## src/rtl/int_regfile_scoreboard_if.sv

```systemverilog
// Issue/writeback bundle between the writeback stage, the issue stage and
// the integer register file / busy-bit scoreboard.
interface int_regfile_scoreboard_if #(
  parameter int XLEN  = 32,
  parameter int IDX_W = 5
);
  logic             i_wb_valid;
  logic [IDX_W-1:0] i_wb_idx;
  logic [XLEN-1:0]  i_wb_data;
  logic             i_flush;
  logic             i_issue_valid;
  logic [IDX_W-1:0] i_rs1_idx;
  logic             i_rs1_used;
  logic [IDX_W-1:0] i_rs2_idx;
  logic             i_rs2_used;
  logic [IDX_W-1:0] i_rd_idx;
  logic             i_rd_wr;
  logic [XLEN-1:0]  o_rs1_data;
  logic [XLEN-1:0]  o_rs2_data;
  logic             o_stall;
  logic             o_ready;
  logic [IDX_W:0]   o_busy_count;

  modport slave (
    input  i_wb_valid, i_wb_idx, i_wb_data, i_flush,
    input  i_issue_valid, i_rs1_idx, i_rs1_used, i_rs2_idx, i_rs2_used,
    input  i_rd_idx, i_rd_wr,
    output o_rs1_data, o_rs2_data, o_stall, o_ready, o_busy_count
  );

  modport master (
    output i_wb_valid, i_wb_idx, i_wb_data, i_flush,
    output i_issue_valid, i_rs1_idx, i_rs1_used, i_rs2_idx, i_rs2_used,
    output i_rd_idx, i_rd_wr,
    input  o_rs1_data, o_rs2_data, o_stall, o_ready, o_busy_count
  );
endinterface

```

## src/rtl/int_regfile_scoreboard.sv

```systemverilog
// Integer architectural register file with busy-bit scoreboard.
// After reset an INIT sweep zeroes x1..x(N-1), then RUN serves bypassed
// operands, a RAW/WAW issue stall and a registered busy count.
module int_regfile_scoreboard #(
  parameter int NUM_REGS = 32,
  parameter int XLEN     = 32,
  parameter int IDX_W    = 5
) (
  input  logic                     i_clk,
  input  logic                     i_rst_n,
  int_regfile_scoreboard_if.slave  bus
);

  typedef enum logic {INIT, RUN} state_t;

  state_t              state, state_nxt;
  logic [IDX_W-1:0]    init_ptr;
  logic [NUM_REGS-1:0] busy, busy_nxt;
  logic [XLEN-1:0]     regs [NUM_REGS];
  logic                ready_q;
  logic [IDX_W:0]      busy_cnt_q, busy_cnt_nxt;
  logic                stall, accept;
  logic                wb_commit;
  logic                eff_busy_rs1, eff_busy_rs2, eff_busy_rd;
  logic [XLEN-1:0]     rs1_data, rs2_data;

  // x0 is never a real destination: writeback to it is dropped entirely
  assign wb_commit = bus.i_wb_valid & (bus.i_wb_idx != '0);

  // A writeback in flight releases its register for hazard purposes now
  assign eff_busy_rs1 = busy[bus.i_rs1_idx] &
                        ~(bus.i_wb_valid & (bus.i_wb_idx == bus.i_rs1_idx));
  assign eff_busy_rs2 = busy[bus.i_rs2_idx] &
                        ~(bus.i_wb_valid & (bus.i_wb_idx == bus.i_rs2_idx));
  assign eff_busy_rd  = busy[bus.i_rd_idx] &
                        ~(bus.i_wb_valid & (bus.i_wb_idx == bus.i_rd_idx));

  // State register, init sweep pointer, busy vector and registered status
  always_ff @(posedge i_clk or negedge i_rst_n) begin
    if (!i_rst_n) begin
      state      <= INIT;
      init_ptr   <= IDX_W'(1);
      busy       <= '0;
      ready_q    <= 1'b0;
      busy_cnt_q <= '0;
    end else begin
      state      <= state_nxt;
      if (state == INIT) init_ptr <= init_ptr + IDX_W'(1);
      busy       <= busy_nxt;
      ready_q    <= (state_nxt == RUN);
      busy_cnt_q <= busy_cnt_nxt;
    end
  end

  // Next state plus stall/accept; INIT holds issue off unconditionally
  always_comb begin
    state_nxt = state;
    stall     = 1'b1;
    accept    = 1'b0;
    case (state)
      INIT: begin
        if (init_ptr == IDX_W'(NUM_REGS - 1)) state_nxt = RUN;
      end
      RUN: begin
        stall  = bus.i_issue_valid &
                 ((bus.i_rs1_used & eff_busy_rs1) |
                  (bus.i_rs2_used & eff_busy_rs2) |
                  (bus.i_rd_wr & (bus.i_rd_idx != '0) & eff_busy_rd));
        accept = bus.i_issue_valid & ~stall & ~bus.i_flush;
      end
      default: state_nxt = INIT;
    endcase
  end

  // Busy update: writeback clears, flush clears all, issue set wins over clear
  always_comb begin
    busy_nxt = busy;
    if (state == RUN) begin
      if (wb_commit) busy_nxt[bus.i_wb_idx] = 1'b0;
      if (bus.i_flush)
        busy_nxt = '0;
      else if (accept & bus.i_rd_wr & (bus.i_rd_idx != '0))
        busy_nxt[bus.i_rd_idx] = 1'b1;
    end
    busy_nxt[0] = 1'b0;
  end

  // Popcount of the next busy vector so the count lines up with busy
  always_comb begin
    busy_cnt_nxt = '0;
    for (int i = 0; i < NUM_REGS; i++)
      busy_cnt_nxt = busy_cnt_nxt + {{IDX_W{1'b0}}, busy_nxt[i]};
  end

  // Register array: no reset, zeroed by the INIT sweep instead
  always_ff @(posedge i_clk) begin
    if (state == INIT)
      regs[init_ptr] <= '0;
    else if (wb_commit)
      regs[bus.i_wb_idx] <= bus.i_wb_data;
  end

  // Operand read with same-cycle writeback bypass; x0 and INIT read zero
  always_comb begin
    rs1_data = '0;
    rs2_data = '0;
    if (state == RUN) begin
      if (bus.i_rs1_idx != '0)
        rs1_data = (bus.i_wb_valid & (bus.i_wb_idx == bus.i_rs1_idx)) ?
                   bus.i_wb_data : regs[bus.i_rs1_idx];
      if (bus.i_rs2_idx != '0)
        rs2_data = (bus.i_wb_valid & (bus.i_wb_idx == bus.i_rs2_idx)) ?
                   bus.i_wb_data : regs[bus.i_rs2_idx];
    end
  end

  assign bus.o_rs1_data   = rs1_data;
  assign bus.o_rs2_data   = rs2_data;
  assign bus.o_stall      = stall;
  assign bus.o_ready      = ready_q;
  assign bus.o_busy_count = busy_cnt_q;

endmodule

```

## src/flat_wrapper.sv

```systemverilog
// flat-port wrapper written by rule: the top's interface ports become plain ports
module int_regfile_scoreboard_flat 
#(
  parameter int NUM_REGS = 32,
  parameter int XLEN     = 32,
  parameter int IDX_W    = 5
)
  (i_clk, i_rst_n, bus_i_wb_valid, bus_i_wb_idx, bus_i_wb_data, bus_i_flush, bus_i_issue_valid, bus_i_rs1_idx, bus_i_rs1_used, bus_i_rs2_idx, bus_i_rs2_used, bus_i_rd_idx, bus_i_rd_wr, bus_o_rs1_data, bus_o_rs2_data, bus_o_stall, bus_o_ready, bus_o_busy_count);
  int_regfile_scoreboard_if #(.XLEN(XLEN), .IDX_W(IDX_W)) bus_i ();
  input  logic i_clk;
  input  logic i_rst_n;
  input wire logic [$bits(bus_i.i_wb_valid)-1:0] bus_i_wb_valid;
  input wire logic [$bits(bus_i.i_wb_idx)-1:0] bus_i_wb_idx;
  input wire logic [$bits(bus_i.i_wb_data)-1:0] bus_i_wb_data;
  input wire logic [$bits(bus_i.i_flush)-1:0] bus_i_flush;
  input wire logic [$bits(bus_i.i_issue_valid)-1:0] bus_i_issue_valid;
  input wire logic [$bits(bus_i.i_rs1_idx)-1:0] bus_i_rs1_idx;
  input wire logic [$bits(bus_i.i_rs1_used)-1:0] bus_i_rs1_used;
  input wire logic [$bits(bus_i.i_rs2_idx)-1:0] bus_i_rs2_idx;
  input wire logic [$bits(bus_i.i_rs2_used)-1:0] bus_i_rs2_used;
  input wire logic [$bits(bus_i.i_rd_idx)-1:0] bus_i_rd_idx;
  input wire logic [$bits(bus_i.i_rd_wr)-1:0] bus_i_rd_wr;
  output wire logic [$bits(bus_i.o_rs1_data)-1:0] bus_o_rs1_data;
  output wire logic [$bits(bus_i.o_rs2_data)-1:0] bus_o_rs2_data;
  output wire logic [$bits(bus_i.o_stall)-1:0] bus_o_stall;
  output wire logic [$bits(bus_i.o_ready)-1:0] bus_o_ready;
  output wire logic [$bits(bus_i.o_busy_count)-1:0] bus_o_busy_count;
  assign bus_i.i_wb_valid = bus_i_wb_valid;
  assign bus_i.i_wb_idx = bus_i_wb_idx;
  assign bus_i.i_wb_data = bus_i_wb_data;
  assign bus_i.i_flush = bus_i_flush;
  assign bus_i.i_issue_valid = bus_i_issue_valid;
  assign bus_i.i_rs1_idx = bus_i_rs1_idx;
  assign bus_i.i_rs1_used = bus_i_rs1_used;
  assign bus_i.i_rs2_idx = bus_i_rs2_idx;
  assign bus_i.i_rs2_used = bus_i_rs2_used;
  assign bus_i.i_rd_idx = bus_i_rd_idx;
  assign bus_i.i_rd_wr = bus_i_rd_wr;
  assign bus_o_rs1_data = bus_i.o_rs1_data;
  assign bus_o_rs2_data = bus_i.o_rs2_data;
  assign bus_o_stall = bus_i.o_stall;
  assign bus_o_ready = bus_i.o_ready;
  assign bus_o_busy_count = bus_i.o_busy_count;
  int_regfile_scoreboard #(.NUM_REGS(NUM_REGS), .XLEN(XLEN), .IDX_W(IDX_W)) u_core (.i_clk(i_clk), .i_rst_n(i_rst_n), .bus(bus_i));
endmodule
```

## config.mk

```make
export PLATFORM = asap7
export DESIGN_NAME = int_regfile_scoreboard_flat
export DESIGN_NICKNAME = d
export VERILOG_FILES = /design/src/rtl/int_regfile_scoreboard_if.sv /design/src/rtl/int_regfile_scoreboard.sv /design/src/flat_wrapper.sv
export SDC_FILE = /design/constraint.sdc
export NUM_CORES = 1
export LEC_CHECK = 0
export ABC_AREA = 1
export BUFFER_PORTS_ARGS = -buffer_cell BUFx2_ASAP7_75t_R
export CAP_MARGIN = 40
export CORE_AREA = 1 1 47.8 48
export CORNER = BC
export CTS_CLUSTER_DIAMETER = 15
export DETAILED_ROUTE_END_ITERATION = 8
export DIE_AREA = 0 0 48.8 49
export GPL_ROUTABILITY_DRIVEN = 0
export PLACE_DENSITY = 0.69
export SETUP_SLACK_MARGIN = 5.0
export SYNTH_ARGS = -nofsm -noshare
export SYNTH_HDL_FRONTEND = slang
export SYNTH_SLANG_ARGS = --single-unit
```

## constraint.sdc

```tcl
# times in ps, capacitances in fF
create_clock -name i_clk -period 1000 [get_ports i_clk]
set_clock_uncertainty 20 [all_clocks]
set_input_delay 200 -clock i_clk [delete_from_list [all_inputs] [get_ports i_clk]]
set_output_delay 200 -clock i_clk [all_outputs]
set_load 5 [all_outputs]
```

* Word level (Yosys, flattened, before mapping)
Memories as Yosys holds them, arrays and structs flattened.
Index checks and enable logic that the tools add are counted.
Widths: inputs -> output; s select.
** Word-level totals
- Memories kept :: 1
- Output and inout port bits :: 72
- Register bits after elaboration :: 43
- Word-level logic and storage cells :: 111
- RAM bits :: 1024
- Input bits :: 60
** Memory list
- u_core.regs :: words 32, bits a word 32, rd ports 2, clocked after memory_dff 0, write ports 1, RTL line int_regfile_scoreboard.sv:19 : logic [XLEN-1:0] regs [NUM_REGS];
** Cells by class
- Reductions and logical operators :: 7
- $add $sub $neg :: 31
- Bitwise logic cells :: 26
- Eq/ne operators :: 4
- Order comparisons :: 6
- Mux-type cells :: 32
** Operators with widths (count)
- $mux 32 :: 12
- $add 6x1->6 :: 29
- $and 32x32->32 :: 1
- $not 32->32 :: 1
- $or 32x32->32 :: 1
- $reduce_or 32->1 :: 1
- $lt 5x6->1 const B :: 4
- $reduce_bool 5->1 :: 4
- $and 1x1->1 :: 16
- $bmux 1 s5 :: 3
- $eq 5x5->1 :: 3
- $mux 1 :: 14
- $demux 1 s5 :: 2
- $ge 5x1->1 const B :: 2
- $add 5x1->5 const B :: 1
- $eq 5x5->1 const B :: 1
- $mux 5 :: 1
- $not 1->1 :: 5
- $add 1x1->2 :: 1
- $logic_and 1x1->1 :: 2
- $or 1x1->1 :: 2

* Logic depth before layout (Yosys ltp)
Gate-level depths: netlist (run 1).
- Depth in word-level cells :: 47
- Mapped depth :: 30
- Depth with buffers taken out :: 30

* Worst setup path after synthesis (run 1)
No wires, ideal clock.
- Path type :: input -> register
- From :: input port bus_i_rd_idx[3]
- To :: register u_core.busy_cnt_q[3], in the netlist u_core.bus.o_busy_count[3]
- Path buffers :: 1
- Arrival :: 865.6 ps
- Stages :: 29
- Setup time :: 14.7 ps
- Required time :: 965.3 ps
- Setup slack :: 99.7 ps
- Cell sequence :: BUFx2 NOR2x1 AND2x2 INVx1 OAI21x1 INVx1 OAI21x1 AOI21x1 NOR2x1 NAND3x2 INVx1 AO21x1 AO22x1 INVx1 FAx1 INVx1 XOR2x2 FAx1 FAx1 INVx1 FAx1 INVx1 FAx1 INVx1 FAx1 AND2x2 FAx1 FAx1 XOR2x2
** Between the ends
- Elaborated cells on any way between the ends :: 56
- Those cells by class :: add/sub (30); order compare (2); eq/ne (1); mux (8); bitwise (13); reduce/logical (2)
** RTL lines
- from (decl) :: RTL line flat_wrapper.sv:21 : input wire logic [$bits(bus_i.i_rd_idx)-1:0] bus_i_rd_idx;
- parallel branches: the longest is 13 deep, another holds $bmux 1 s5
- $mux 32 (*) :: RTL line int_regfile_scoreboard.sv:82 : else if (accept & bus.i_rd_wr & (bus.i_rd_idx != '0))
- $mux 32 (*) :: RTL line int_regfile_scoreboard.sv:80 : if (bus.i_flush)
- $mux 32 (*) :: RTL line int_regfile_scoreboard.sv:78 : if (state == RUN) begin
- net u_core.busy_nxt[3] :: RTL line int_regfile_scoreboard.sv:18 : logic [NUM_REGS-1:0] busy, busy_nxt;
- $add 6x1->6 (*) (29 in series) :: RTL line int_regfile_scoreboard.sv:92 : busy_cnt_nxt = busy_cnt_nxt + {{IDX_W{1'b0}}, busy_nxt[i]};
- net u_core.busy_cnt_nxt[3] :: RTL line int_regfile_scoreboard.sv:21 : logic [IDX_W:0] busy_cnt_q, busy_cnt_nxt;
- to (signal assigned) :: RTL line int_regfile_scoreboard.sv:51 : busy_cnt_q <= busy_cnt_nxt;
- to (decl) :: RTL line int_regfile_scoreboard.sv:21
Mark *: on every way through the listed nets, which the timed path passes. The select of a mux whose other input is x is not followed.
A chain may end at the register's enable or synchronous reset.

* Final worst setup path (run 1)
- From :: input port bus_i_rs1_idx[0]
- To :: output port bus_o_rs1_data[2]
** Between the ends
- Word-level cells in the longest chain between the ends :: 5
- Elaborated cells on any way between the ends :: 7
- Those cells by class :: eq/ne (1); mux (3); bitwise (1); reduce/logical (1); memory (1)
** Ends and longest elaborated chain
- from (decl) :: RTL line flat_wrapper.sv:17 : input wire logic [$bits(bus_i.i_rs1_idx)-1:0] bus_i_rs1_idx;
- parallel branches: the longest is 3 deep, another holds $mem_v2 32x32
- $mux 32 (*) :: RTL line int_regfile_scoreboard.sv:108 : if (bus.i_rs1_idx != '0)
- $mux 32 (*) :: RTL line int_regfile_scoreboard.sv:107 : if (state == RUN) begin
- to (decl) :: RTL line flat_wrapper.sv:23 : output wire logic [$bits(bus_i.o_rs1_data)-1:0] bus_o_rs1_data;
Every way passes the cells marked *.

==> results of run 1 <==
[worst paths after layout]
check	end
max reg2reg	u_core.bus.o_busy_count[3]
min in group asynchronous	u_core.busy[5]
max in group asynchronous	u_core.init_ptr[0]
min	u_core.regs[12][6]
max	bus_o_rs1_data[2]
min reg2reg	u_core.regs[12][6]
[report_power, final]
part / leakage, nW / total (mW) / internal [mW] / switching (mW)
Combinational: 389 / 0.739 / 0.311 / 0.428
Sequential: 172 / 1.74 / 1.69 / 0.0436
Clock: 31.2 / 1.50 / 0.889 / 0.613
Total: 593 / 3.98 / 2.89 / 1.09
[worst max-delay path, cell delays in order]
cell	delay [ps]
BUFx8	17
INVx6	27
BUFx6f	34
BUFx16f	36
BUFx3	44
BUFx16f	18
AO21x1	32
AO21x1	16
AO21x1	18
NAND2x1	9
AO22x1	19
NOR2x1	8
AO21x1	20
AOI21x1	15
BUFx2	26
[metrics by stage]
step / worst slack [ps] / power [mW]
after floorplan: 99.7 / 2.38
after global placement: 23.0 / 2.49
after detailed placement: 12.0 / 2.51
after CTS: 106 / 3.95
after global routing: 49.8 / 4.03
final: 67.2 / 3.98
[logic make-up (layout without fill, tap and decap cells)]
kind of cell | count (synthesis) | after routing | synth area share, %
adders and majority gates | 25 | 25 | 0.537
DFF | 1066 | 1066 | 33.6
AOI/OAI and AO/OA | 3887 | 3887 | 42.0
xor gates and xnor gates | 25 | 25 | 0.428
other | 2 | 43 | 0.00933
buffers and inverters | 1669 | 1291 | 10.5
and+or+nand+nor | 1359 | 1359 | 13.0
[metal layers]
layer | vias up | global-route usage (%)
M7 | - | 0
M2 | 42175 | 33.5
M4 | 659 | 5.19
M5 | 29 | 2.13
M6 | 2 | 0.0821
M3 | 7749 | 28.4
M1 | 26446 | -
[flip-flops by register name, summed over array words and instances, names as in the netlist]
register	flops
u_core.bus.o_busy_count	5
u_core.state	1
u_core.busy	31
u_core.regs	1024
u_core.init_ptr	5
[placed cells by master (no fill, tap or decap), types with 9 or more instances in the layout]
cell type,instances
BUFx2,130
INVx1,847
NAND3x1,18
AOI22x1,35
BUFx6f,39
XNOR2x2,13
NOR2x1,772
OAI21x1,443
AO22x2,18
INVx2,14
AOI221x1,41
AOI21x1,164
BUFx4f,11
BUFx3,111
AND2x2,82
AO21x1,2264
BUFx16f,49
AO32x1,17
DFFASRHQNx1,42
INVx3,13
NOR2x2,9
NAND2x2,32
OR4x1,11
NAND2x1,312
BUFx12,13
OA21x2,565
FAx1,24
XOR2x2,12
TIEHIx1,42
AO22x1,65
AO221x1,267
AND3x1,111
BUFx24,53
DFFHQNx1,1024
[area by class of cell]
type,count,area [um^2]
clock inverter,11,1.97
sequential,1066,315
clock buffer,88,29.5
inverter,867,38.4
timing repair buffer,325,39.8
fill,10504,1220
tap,433,12.6
multi-input combinational,5296,525
tie,43,1.88
==> results by group, run 1 <==
Status
  – Status: finished with violations
  – Failing checks: slew limit

Timing
  – RSZ-0062 raised after global routing: no
  – Worst-margin pin slew: 361 ps
  – Max Freq: 1070 MHz
  – Hold WS: 18.4 ps
  – Final setup TNS: 0 ps
  – Slew headroom: -13.0%
  – Crit share post-route: 93.3%
  – Final-report max-slew violation count: 28
  – Final Hold Violating Endpoints: 0
  – Final Critical Period: 933 ps
  – Setup Viol. Count Final: 0

Final layout
  – Layout Cells excl Fill: 8129
  – Share of layout cells above drive strength 1: 15.4%
  – Fin util: 44.1%
  – Diode count: 0
  – NumNets Final: 7738
  – Area grow syn2layout: 2.87%
  – Finished Cell Area: 964 um^2

Route
  – Post-Route WL: 29600 um
  – Wl on M2: 9630 um
  – Residual DRC: 0
  – Routed length on M4: 5470 um
  – DRT Pass-1 Iters: 6
  – Post-route ant nets: 0
  – Vias per std cell: 9.48
  – M3 WL: 13700 um
  – Max Used Layer: M7
  – Vias: 77060
  – WL per Instance: 3.64 um
  – DRT iter0 DRCs: 1896

Placement
  – IO Port Bufs: 130
  – Placed Area: 929 um^2
  – Final HPWL DP: 17200 um
  – Dpl cells: 8018

Global routing
  – GRT Util Overall: 14.2%
  – First-pass GRT wire length: 41400 um
  – Congestion Overflow GR: 0
  – Largest net degree at the start of global routing: 120
  – Vias in the first global route: 65773

CTS
  – Clock Tree Root: BUFx16f
  – Clock buffer depth: 3
  – CTS Buf Count: 55
  – Post-CTS Setup Bufs: 0
  – Skew-Pair Late Insertion Delay: 81 ps
  – TritonCTS clock tree: done
  – Number of gates resized after cts: 0
  – Maximum level of the CTS H-tree: 2
  – Hold-fix buffers, CTS: 0
  – TritonCTS Sinks: 1066
  – Clock transition at path regs: 15 ps

Die
  – Die width: 48.8 um
  – Core area: 2180 um^2
  – Starting density of the core: 42.9%
  – Die area: 2390 um^2
  – Die height: 49 um
  – Io pins: 132
  – FP Rows: 173

Synthesis
  – Most numerous cell in the Yosys netlist: AO21x1
  – Post-synthesis sequential area ratio: 33.6%
  – Synth unique cells: 43
  – Top cells by area, synth: DFFHQNx1 32%, AO21x1 21%, NOR2x1 7.2%
  – Yosys Warn Count: 1
  – Synth top area share: 31.9%
  – Main flop type after synthesis: DFFHQNx1
  – Syn_area_per_cell: 0.117 um^2
  – Most frequent cells after synthesis: 2264 x AO21x1, 1024 x DFFHQNx1, 857 x INVx1
  – Asr flop ratio synth: 3.94%
  – Synth Cell Area: 937 um^2
  – Cells after Synth: 8033
  – Yosys reg bits: 1066
  – Synth area leader: DFFHQNx1

Setup path
  – Internal reg-to-reg setup slack: 206 ps
  – CP startpoint: bus_i_rs1_idx[0]
  – Crit path kind: in2out
  – Startpoint types: input pin
  – Critical path required time: 780 ps
  – Crit path max fanout: 73
  – Setup crit end kind: output pin
  – Worst r2r src: u_core.busy[8]
  – R2R cell count: 28
  – Worst Path Arrival: 713 ps

Pwr
  – Leak Pwr: 593 nW
  – P per Cell Area: 4120 nW/um^2
  – VDD IR max: 2260 uV

Min path
  – WHS Path Cells: 1
  – Hold Startpoint: u_core.regs[12][6]
  – Hold WC Path Type: reg2reg

Flow run
  – Max_cap viols: 0
No activity file was read; power rests on OpenSTA's default activity.
==> run 2: changes to the inputs <==
--- a/constraint.sdc
+++ b/constraint.sdc
@@ -3,4 +3,4 @@
 set_clock_uncertainty 20 [all_clocks]
 set_input_delay 200 -clock i_clk [delete_from_list [all_inputs] [get_ports i_clk]]
 set_output_delay 200 -clock i_clk [all_outputs]
-set_load 5 [all_outputs]
+set_load 0.5 [all_outputs]
==> results by group, run 2 (same netlist as run 1, synthesis figures left out) <==
Global routing
  – GRT Util Overall: 14.3%
  – Congestion Overflow GR: 0
  – First-pass GRT wire length: 41800 um
  – Vias in the first global route: 65677
  – Largest net degree at the start of global routing: 108

CTS
  – Post-CTS Setup Bufs: 0
  – Number of gates resized after cts: 0
  – CTS Buf Count: 56
  – Clock buffer depth: 3
  – TritonCTS clock tree: done
  – Skew-Pair Late Insertion Delay: 86 ps
  – Clock Tree Root: BUFx16f
  – Hold-fix buffers, CTS: 0
  – Maximum level of the CTS H-tree: 2
  – Clock transition at path regs: 14 ps
  – TritonCTS Sinks: 1066

Timing
  – Crit share post-route: 90.9%
  – Final-report max-slew violation count: 0
  – Worst-margin pin slew: 275 ps
  – Setup Viol. Count Final: 0
  – Final Critical Period: 909 ps
  – Hold WS: 18.4 ps
  – Final Hold Violating Endpoints: 0
  – Final worst slack: 91.4 ps
  – Slew headroom: 14.1%
  – RSZ-0062 raised after global routing: no
  – Max Freq: 1100 MHz
  – Final setup TNS: 0 ps

Final layout
  – Most flop-heavy register: u_core.regs
  – Area grow syn2layout: 2.94%
  – NumNets Final: 7737
  – Commonest non-fill, non-tap cell in the layout: AO21x1
  – Top flop regs: u_core.regs (1024), u_core.busy (31)
  – Most frequent cells in the layout: 2264 x AO21x1, 1024 x DFFHQNx1, 847 x INVx1
  – Max reg flops: 1024
  – Diode count: 0
  – Share of layout cells above drive strength 1: 15.4%
  – Fillers: 10433

Die
  – FP Rows: 173
  – Starting density of the core: 42.9%
  – Core area: 2180 um^2
  – Die area: 2390 um^2
  – Die width: 48.8 um
  – Io pins: 132
  – Die height: 49 um

Route
  – Vias per std cell: 9.44
  – M3 WL: 13800 um
  – DRT Pass-1 Iters: 5
  – Post-route ant nets: 0
  – Vias: 76755
  – WL per Instance: 3.66 um
  – Routed length on M4: 5610 um
  – DRT iter0 DRCs: 1983
  – Post-Route WL: 29800 um
  – Residual DRC: 0
  – Wl on M2: 9600 um

Setup path
  – Critical path required time: 1043 ps
  – Slowest stage delay, CP: 51 ps
  – Top cell by count, worst path: FAx1
  – Kind of cell adding the most delay to the critical path: adder cells
  – Crit path max fanout: 12
  – Crit path kind: in2reg
  – Setup crit end kind: register
  – Startpoint types: input pin
  – Slowest-stage cell, CP: FAx1
  – Worst Path Buf+Inv: 8
  – Worst Path Arrival: 952 ps

Placement
  – Final HPWL DP: 17400 um
  – Worst setup slack before clock tree synthesis: 19.5 ps
  – IO Port Bufs: 130

Pwr
  – Clock power frac: 38.6%
  – Sequential Power Share: 43.4%
  – Switching power total: 1.08 mW
  – Leak Pwr: 594 nW
  – Internal Power: 2.92 mW
  – P per Cell Area: 4140 nW/um^2
  – Tot Pwr: 4.00 mW
  – Combinational share of power: 18.0%
  – Switch share: 26.9%
  – VDD IR max: 2300 uV

Flow run
  – Max_cap viols: 0

Min path
  – Hold WC Path Type: reg2reg

Status
  – Status: finished clean
[run 2: power by group through the flow]
stage	Clock, mW	Combinational, mW	Sequential (mW)
final	1.54	0.718	1.74
after global routing	1.58	0.734	1.74
after CTS	1.54	0.699	1.74
after detailed placement	0	0.697	1.79
after global placement	0	0.683	1.79
after floorplan	0	0.576	1.78
[run 2: layout make-up]
| cell class | count | area (um^2) | area share (%) |
|---|---|---|---|
| Clock inverter | 14 | 2.39 | 0.248 |
| Tie cell | 43 | 1.88 | 0.195 |
| Inverter | 867 | 38.4 | 3.98 |
| Tap cell | 433 | 12.6 | 1.31 |
| Multi-Input combinational cell | 5296 | 525 | 54.5 |
| Sequential cell | 1066 | 315 | 32.6 |
| Timing Repair Buffer | 323 | 39.2 | 4.07 |
| Clock buffer | 88 | 30.4 | 3.15 |
[run 2: metal layers]
metal / global-route usage, % / share of wire, % / up-vias
M3: 28.2 / 46 / 7564
M7: 0.0301 / 0.024 / -
M1: - / - / 26446
M2: 34.0 / 32 / 42138
M6: 0 / 0.050 / 2
M4: 5.46 / 19 / 591
M5: 2.31 / 2.5 / 14
[run 2: worst paths after layout]
check	startpoint	end	slack (ps)	depth (start not counted)
max	bus_i_rd_idx[1]	u_core.bus.o_busy_count[3]	91	30
min	u_core.regs[8][15]	u_core.regs[8][15]	18	1
max reg2reg	u_core.busy[1]	u_core.bus.o_busy_count[3]	220	27
min reg2reg	u_core.regs[8][15]	u_core.regs[8][15]	18	1
max in group asynchronous	i_rst_n	u_core.init_ptr[0]	768	1
min in group asynchronous	i_rst_n	u_core.busy[2]	119	1
[run 2: through the flow]
step,cell area (um^2),util (%),std cells
2_1_floorplan,939,-,8074
3_3_place_gp,918,42.0,7982
3_5_place_dp,929,42.6,8020
4_1_cts,962,44.1,8122
5_1_grt,965,44.2,8130
6_report,965,44.2,8130
[run 2: worst reg2reg max path: cells and delay by family (launching register included)]
kind | cells | stage delay [ps]
adder cells (fa/ha/maj) | 8 | 324
buffers and inverters | 7 | 119
AND/OR/NAND/NOR | 6 | 113
flip-flops | 1 | 66
XOR/XNOR | 2 | 62
AO/OA/AOI/OAI | 4 | 58
==> run 3: changes to the inputs <==
--- a/config.mk
+++ b/config.mk
@@ -5,12 +5,12 @@
 export SDC_FILE = /design/constraint.sdc
 export NUM_CORES = 1
 export LEC_CHECK = 0
-export ABC_AREA = 1
 export BUFFER_PORTS_ARGS = -buffer_cell BUFx2_ASAP7_75t_R
 export CAP_MARGIN = 40
 export CORE_AREA = 1 1 47.8 48
 export CORNER = BC
 export CTS_CLUSTER_DIAMETER = 15
+export CTS_CLUSTER_SIZE = 20
 export DETAILED_ROUTE_END_ITERATION = 8
 export DIE_AREA = 0 0 48.8 49
 export GPL_ROUTABILITY_DRIVEN = 0
==> results by group, run 3 <==
Setup path
  – Worst r2r src: u_core.busy[16]
  – RR Endpoint: u_core.bus.o_busy_count[3]
  – Startpoint types: input pin
  – Slowest stage delay, CP: 63 ps
  – Internal reg-to-reg setup slack: 198 ps
  – Crit path max fanout: 82
  – Critical path cell sequence: BUFx8 > BUFx3 > BUFx16f > BUFx6f > BUFx16f > BUFx3 > OA211x2 > OR3x1 > AND3x1 > OR3x1 > AND3x1 > AO21x1 > AND2x2 > BUFx2
  – Worst Path Arrival: 723 ps
  – Slowest-stage cell, CP: BUFx3
  – R2R cell count: 25
  – Critical path required time: 780 ps
  – Setup crit end kind: output pin
  – Crit path kind: in2out

Final layout
  – NumNets Final: 7757
  – Finished Cell Area: 947 um^2
  – Max reg flops: 1024
  – Most frequent cells in the layout: 1485 x AO21x1, 1224 x NOR2x1, 1060 x OA211x2
  – Share of layout cells above drive strength 1: 21.4%
  – Top flop regs: u_core.regs (1024), u_core.busy (31)
  – Most flop-heavy register: u_core.regs
  – Fin util: 43.4%
  – Layout Cells excl Fill: 8111
  – Diode count: 0
  – Fillers: 10492
  – Commonest non-fill, non-tap cell in the layout: AO21x1
  – Area grow syn2layout: 1.34%

Min path
  – Worst Hold End: u_core.regs[0][4]
  – WHS Path Cells: 1
  – Hold WC Path Type: reg2reg
  – Hold Startpoint: u_core.regs[0][4]

Pwr
  – Tot Pwr: 3.89 mW
  – P per Cell Area: 4110 nW/um^2
  – Leak Pwr: 664 nW
  – VDD IR max: 2500 uV

Global routing
  – Busiest grt layer: M2
  – First-pass GRT wire length: 37900 um
  – Grt M4 use: 3.99%
  – Congestion Overflow GR: 0
  – M3 usage: 26.0%
  – M2 Resource Use GR: 30.7%
  – GRT Util Overall: 12.8%
  – Largest net degree at the start of global routing: 123
  – Vias in the first global route: 62277

Synthesis
  – Most numerous cell in the Yosys netlist: AO21x1
  – Cells after Synth: 8133
  – Top cells by area, synth: DFFHQNx1 32%, AO21x1 14%, OA211x2 13%
  – Main flop type after synthesis: DFFHQNx1
  – Yosys Warn Count: 1
  – Post-synthesis sequential area ratio: 33.7%
  – Synth Cell Area: 935 um^2
  – Synth area leader: DFFHQNx1
  – Most frequent cells after synthesis: 1485 x AO21x1, 1224 x NOR2x1, 1060 x OA211x2
  – Synth top area share: 31.9%
  – Yosys reg bits: 1066
  – Syn_area_per_cell: 0.115 um^2
  – Asr flop ratio synth: 3.94%
  – Synth unique cells: 38

Placement
  – IO Port Bufs: 130
  – Placed Area: 918 um^2
  – Worst setup slack before clock tree synthesis: 18.3 ps
  – Dpl cells: 8035
  – Final HPWL DP: 15400 um

Route
  – M3 WL: 12600 um
  – Vias: 73815
  – WL per Instance: 3.29 um
  – Residual DRC: 0
  – Routed length on M4: 4290 um
  – DRT Pass-1 Iters: 5
  – Wl on M2: 9240 um
  – Post-route ant nets: 0
  – Vias per std cell: 9.10
  – Post-Route WL: 26700 um
  – DRT iter0 DRCs: 2228

CTS
  – Skew-Pair Late Insertion Delay: 83 ps
  – Number of gates resized after cts: 0
  – Maximum level of the CTS H-tree: 2
  – Clock transition at path regs: 17 ps
  – TritonCTS Sinks: 1066
  – TritonCTS clock tree: done
  – Hold-fix buffers, CTS: 0
  – CTS Buf Count: 59
  – Clock Tree Root: BUFx16f
  – Post-CTS Setup Bufs: 0
  – Clock buffer depth: 3

Timing
  – Final setup TNS: 0 ps
  – Hold WS: 17.6 ps
  – Final Critical Period: 943 ps
  – RSZ-0062 raised after global routing: no
  – Worst-margin pin slew: 366 ps
  – Slew headroom: -14.5%
  – Crit share post-route: 94.3%
  – Final Hold Violating Endpoints: 0
  – Final worst slack: 57.3 ps
  – Setup Viol. Count Final: 0
  – Final-report max-slew violation count: 82
  – Max Freq: 1060 MHz

Status
  – Status: finished with violations
  – Failing checks: slew limit

Die
  – Die width: 48.8 um
  – Core area: 2180 um^2
  – Die height: 49 um
  – Io pins: 132
  – Starting density of the core: 42.8%
  – Die area: 2390 um^2
  – FP Rows: 173

Flow run
  – Max_cap viols: 0
[run 3: worst max-delay path, delay by kind of cell]
family	cells	cell delay (ps)
AO/OA/AOI/OAI	2	87
buffers and inverters	7	200
AND/OR/NAND/NOR	5	93
[run 3: worst max path at each step]
stage	from	end	slack, ps	cells after the start
3_3_place_gp	bus_i_rs2_idx[2]	u_core.bus.o_busy_count[3]	17	26
3_5_place_dp	bus_i_rs2_idx[2]	u_core.bus.o_busy_count[3]	18	26
5_1_grt	bus_i_rs2_idx[2]	u_core.bus.o_busy_count[3]	73	26
4_1_cts	bus_i_rs2_idx[2]	u_core.bus.o_busy_count[3]	109	26
6_report	bus_i_rs2_idx[1]	bus_o_rs2_data[22]	57	14
2_1_floorplan	bus_i_rs2_idx[1]	u_core.bus.o_busy_count[3]	63	28
[run 3: per-layer routing]
layer  share of wire (%)  up-vias
M3                    47     6553
M4                    16      506
M6                 0.079        4
M2                    35    40331
M7                 0.022        -
M5                   2.1       23
M1                     -    26398
[run 3: layout make-up]
class / instances / area, um^2 / share of cell area, %
clock buffer: 63 / 25.6 / 2.70
clock inverter: 3 / 0.350 / 0.0369
inverter: 600 / 26.4 / 2.79
multi-input combinational: 5641 / 534 / 56.3
sequential: 1066 / 315 / 33.2
tap: 433 / 12.6 / 1.33
tie: 43 / 1.88 / 0.199
timing repair buffer: 262 / 32.1 / 3.39
[run 3: where the power goes]
| group | internal [mW] | leakage (nW) | switching (mW) |
|---|---|---|---|
| sequential | 1.71 | 172 | 0.0800 |
| clock | 0.778 | 26.8 | 0.572 |
| combinational | 0.383 | 465 | 0.367 |
| total | 2.87 | 664 | 1.02 |
[run 3: cell families (layout without fill, tap and decap cells)]
| kind of cell | count (synthesis) | after routing | share of synthesized area [%] |
|---|---|---|---|
| other | 2 | 43 | 0.00936 |
| flip-flops | 1066 | 1066 | 33.7 |
| XOR/XNOR | 24 | 24 | 0.413 |
| AO/OA/AOI/OAI | 2656 | 2656 | 28.6 |
| AND/OR/NAND/NOR | 2935 | 2935 | 27.5 |
| adder cells (fa/ha/maj) | 26 | 26 | 0.552 |
| buffers and inverters | 1424 | 928 | 9.25 |
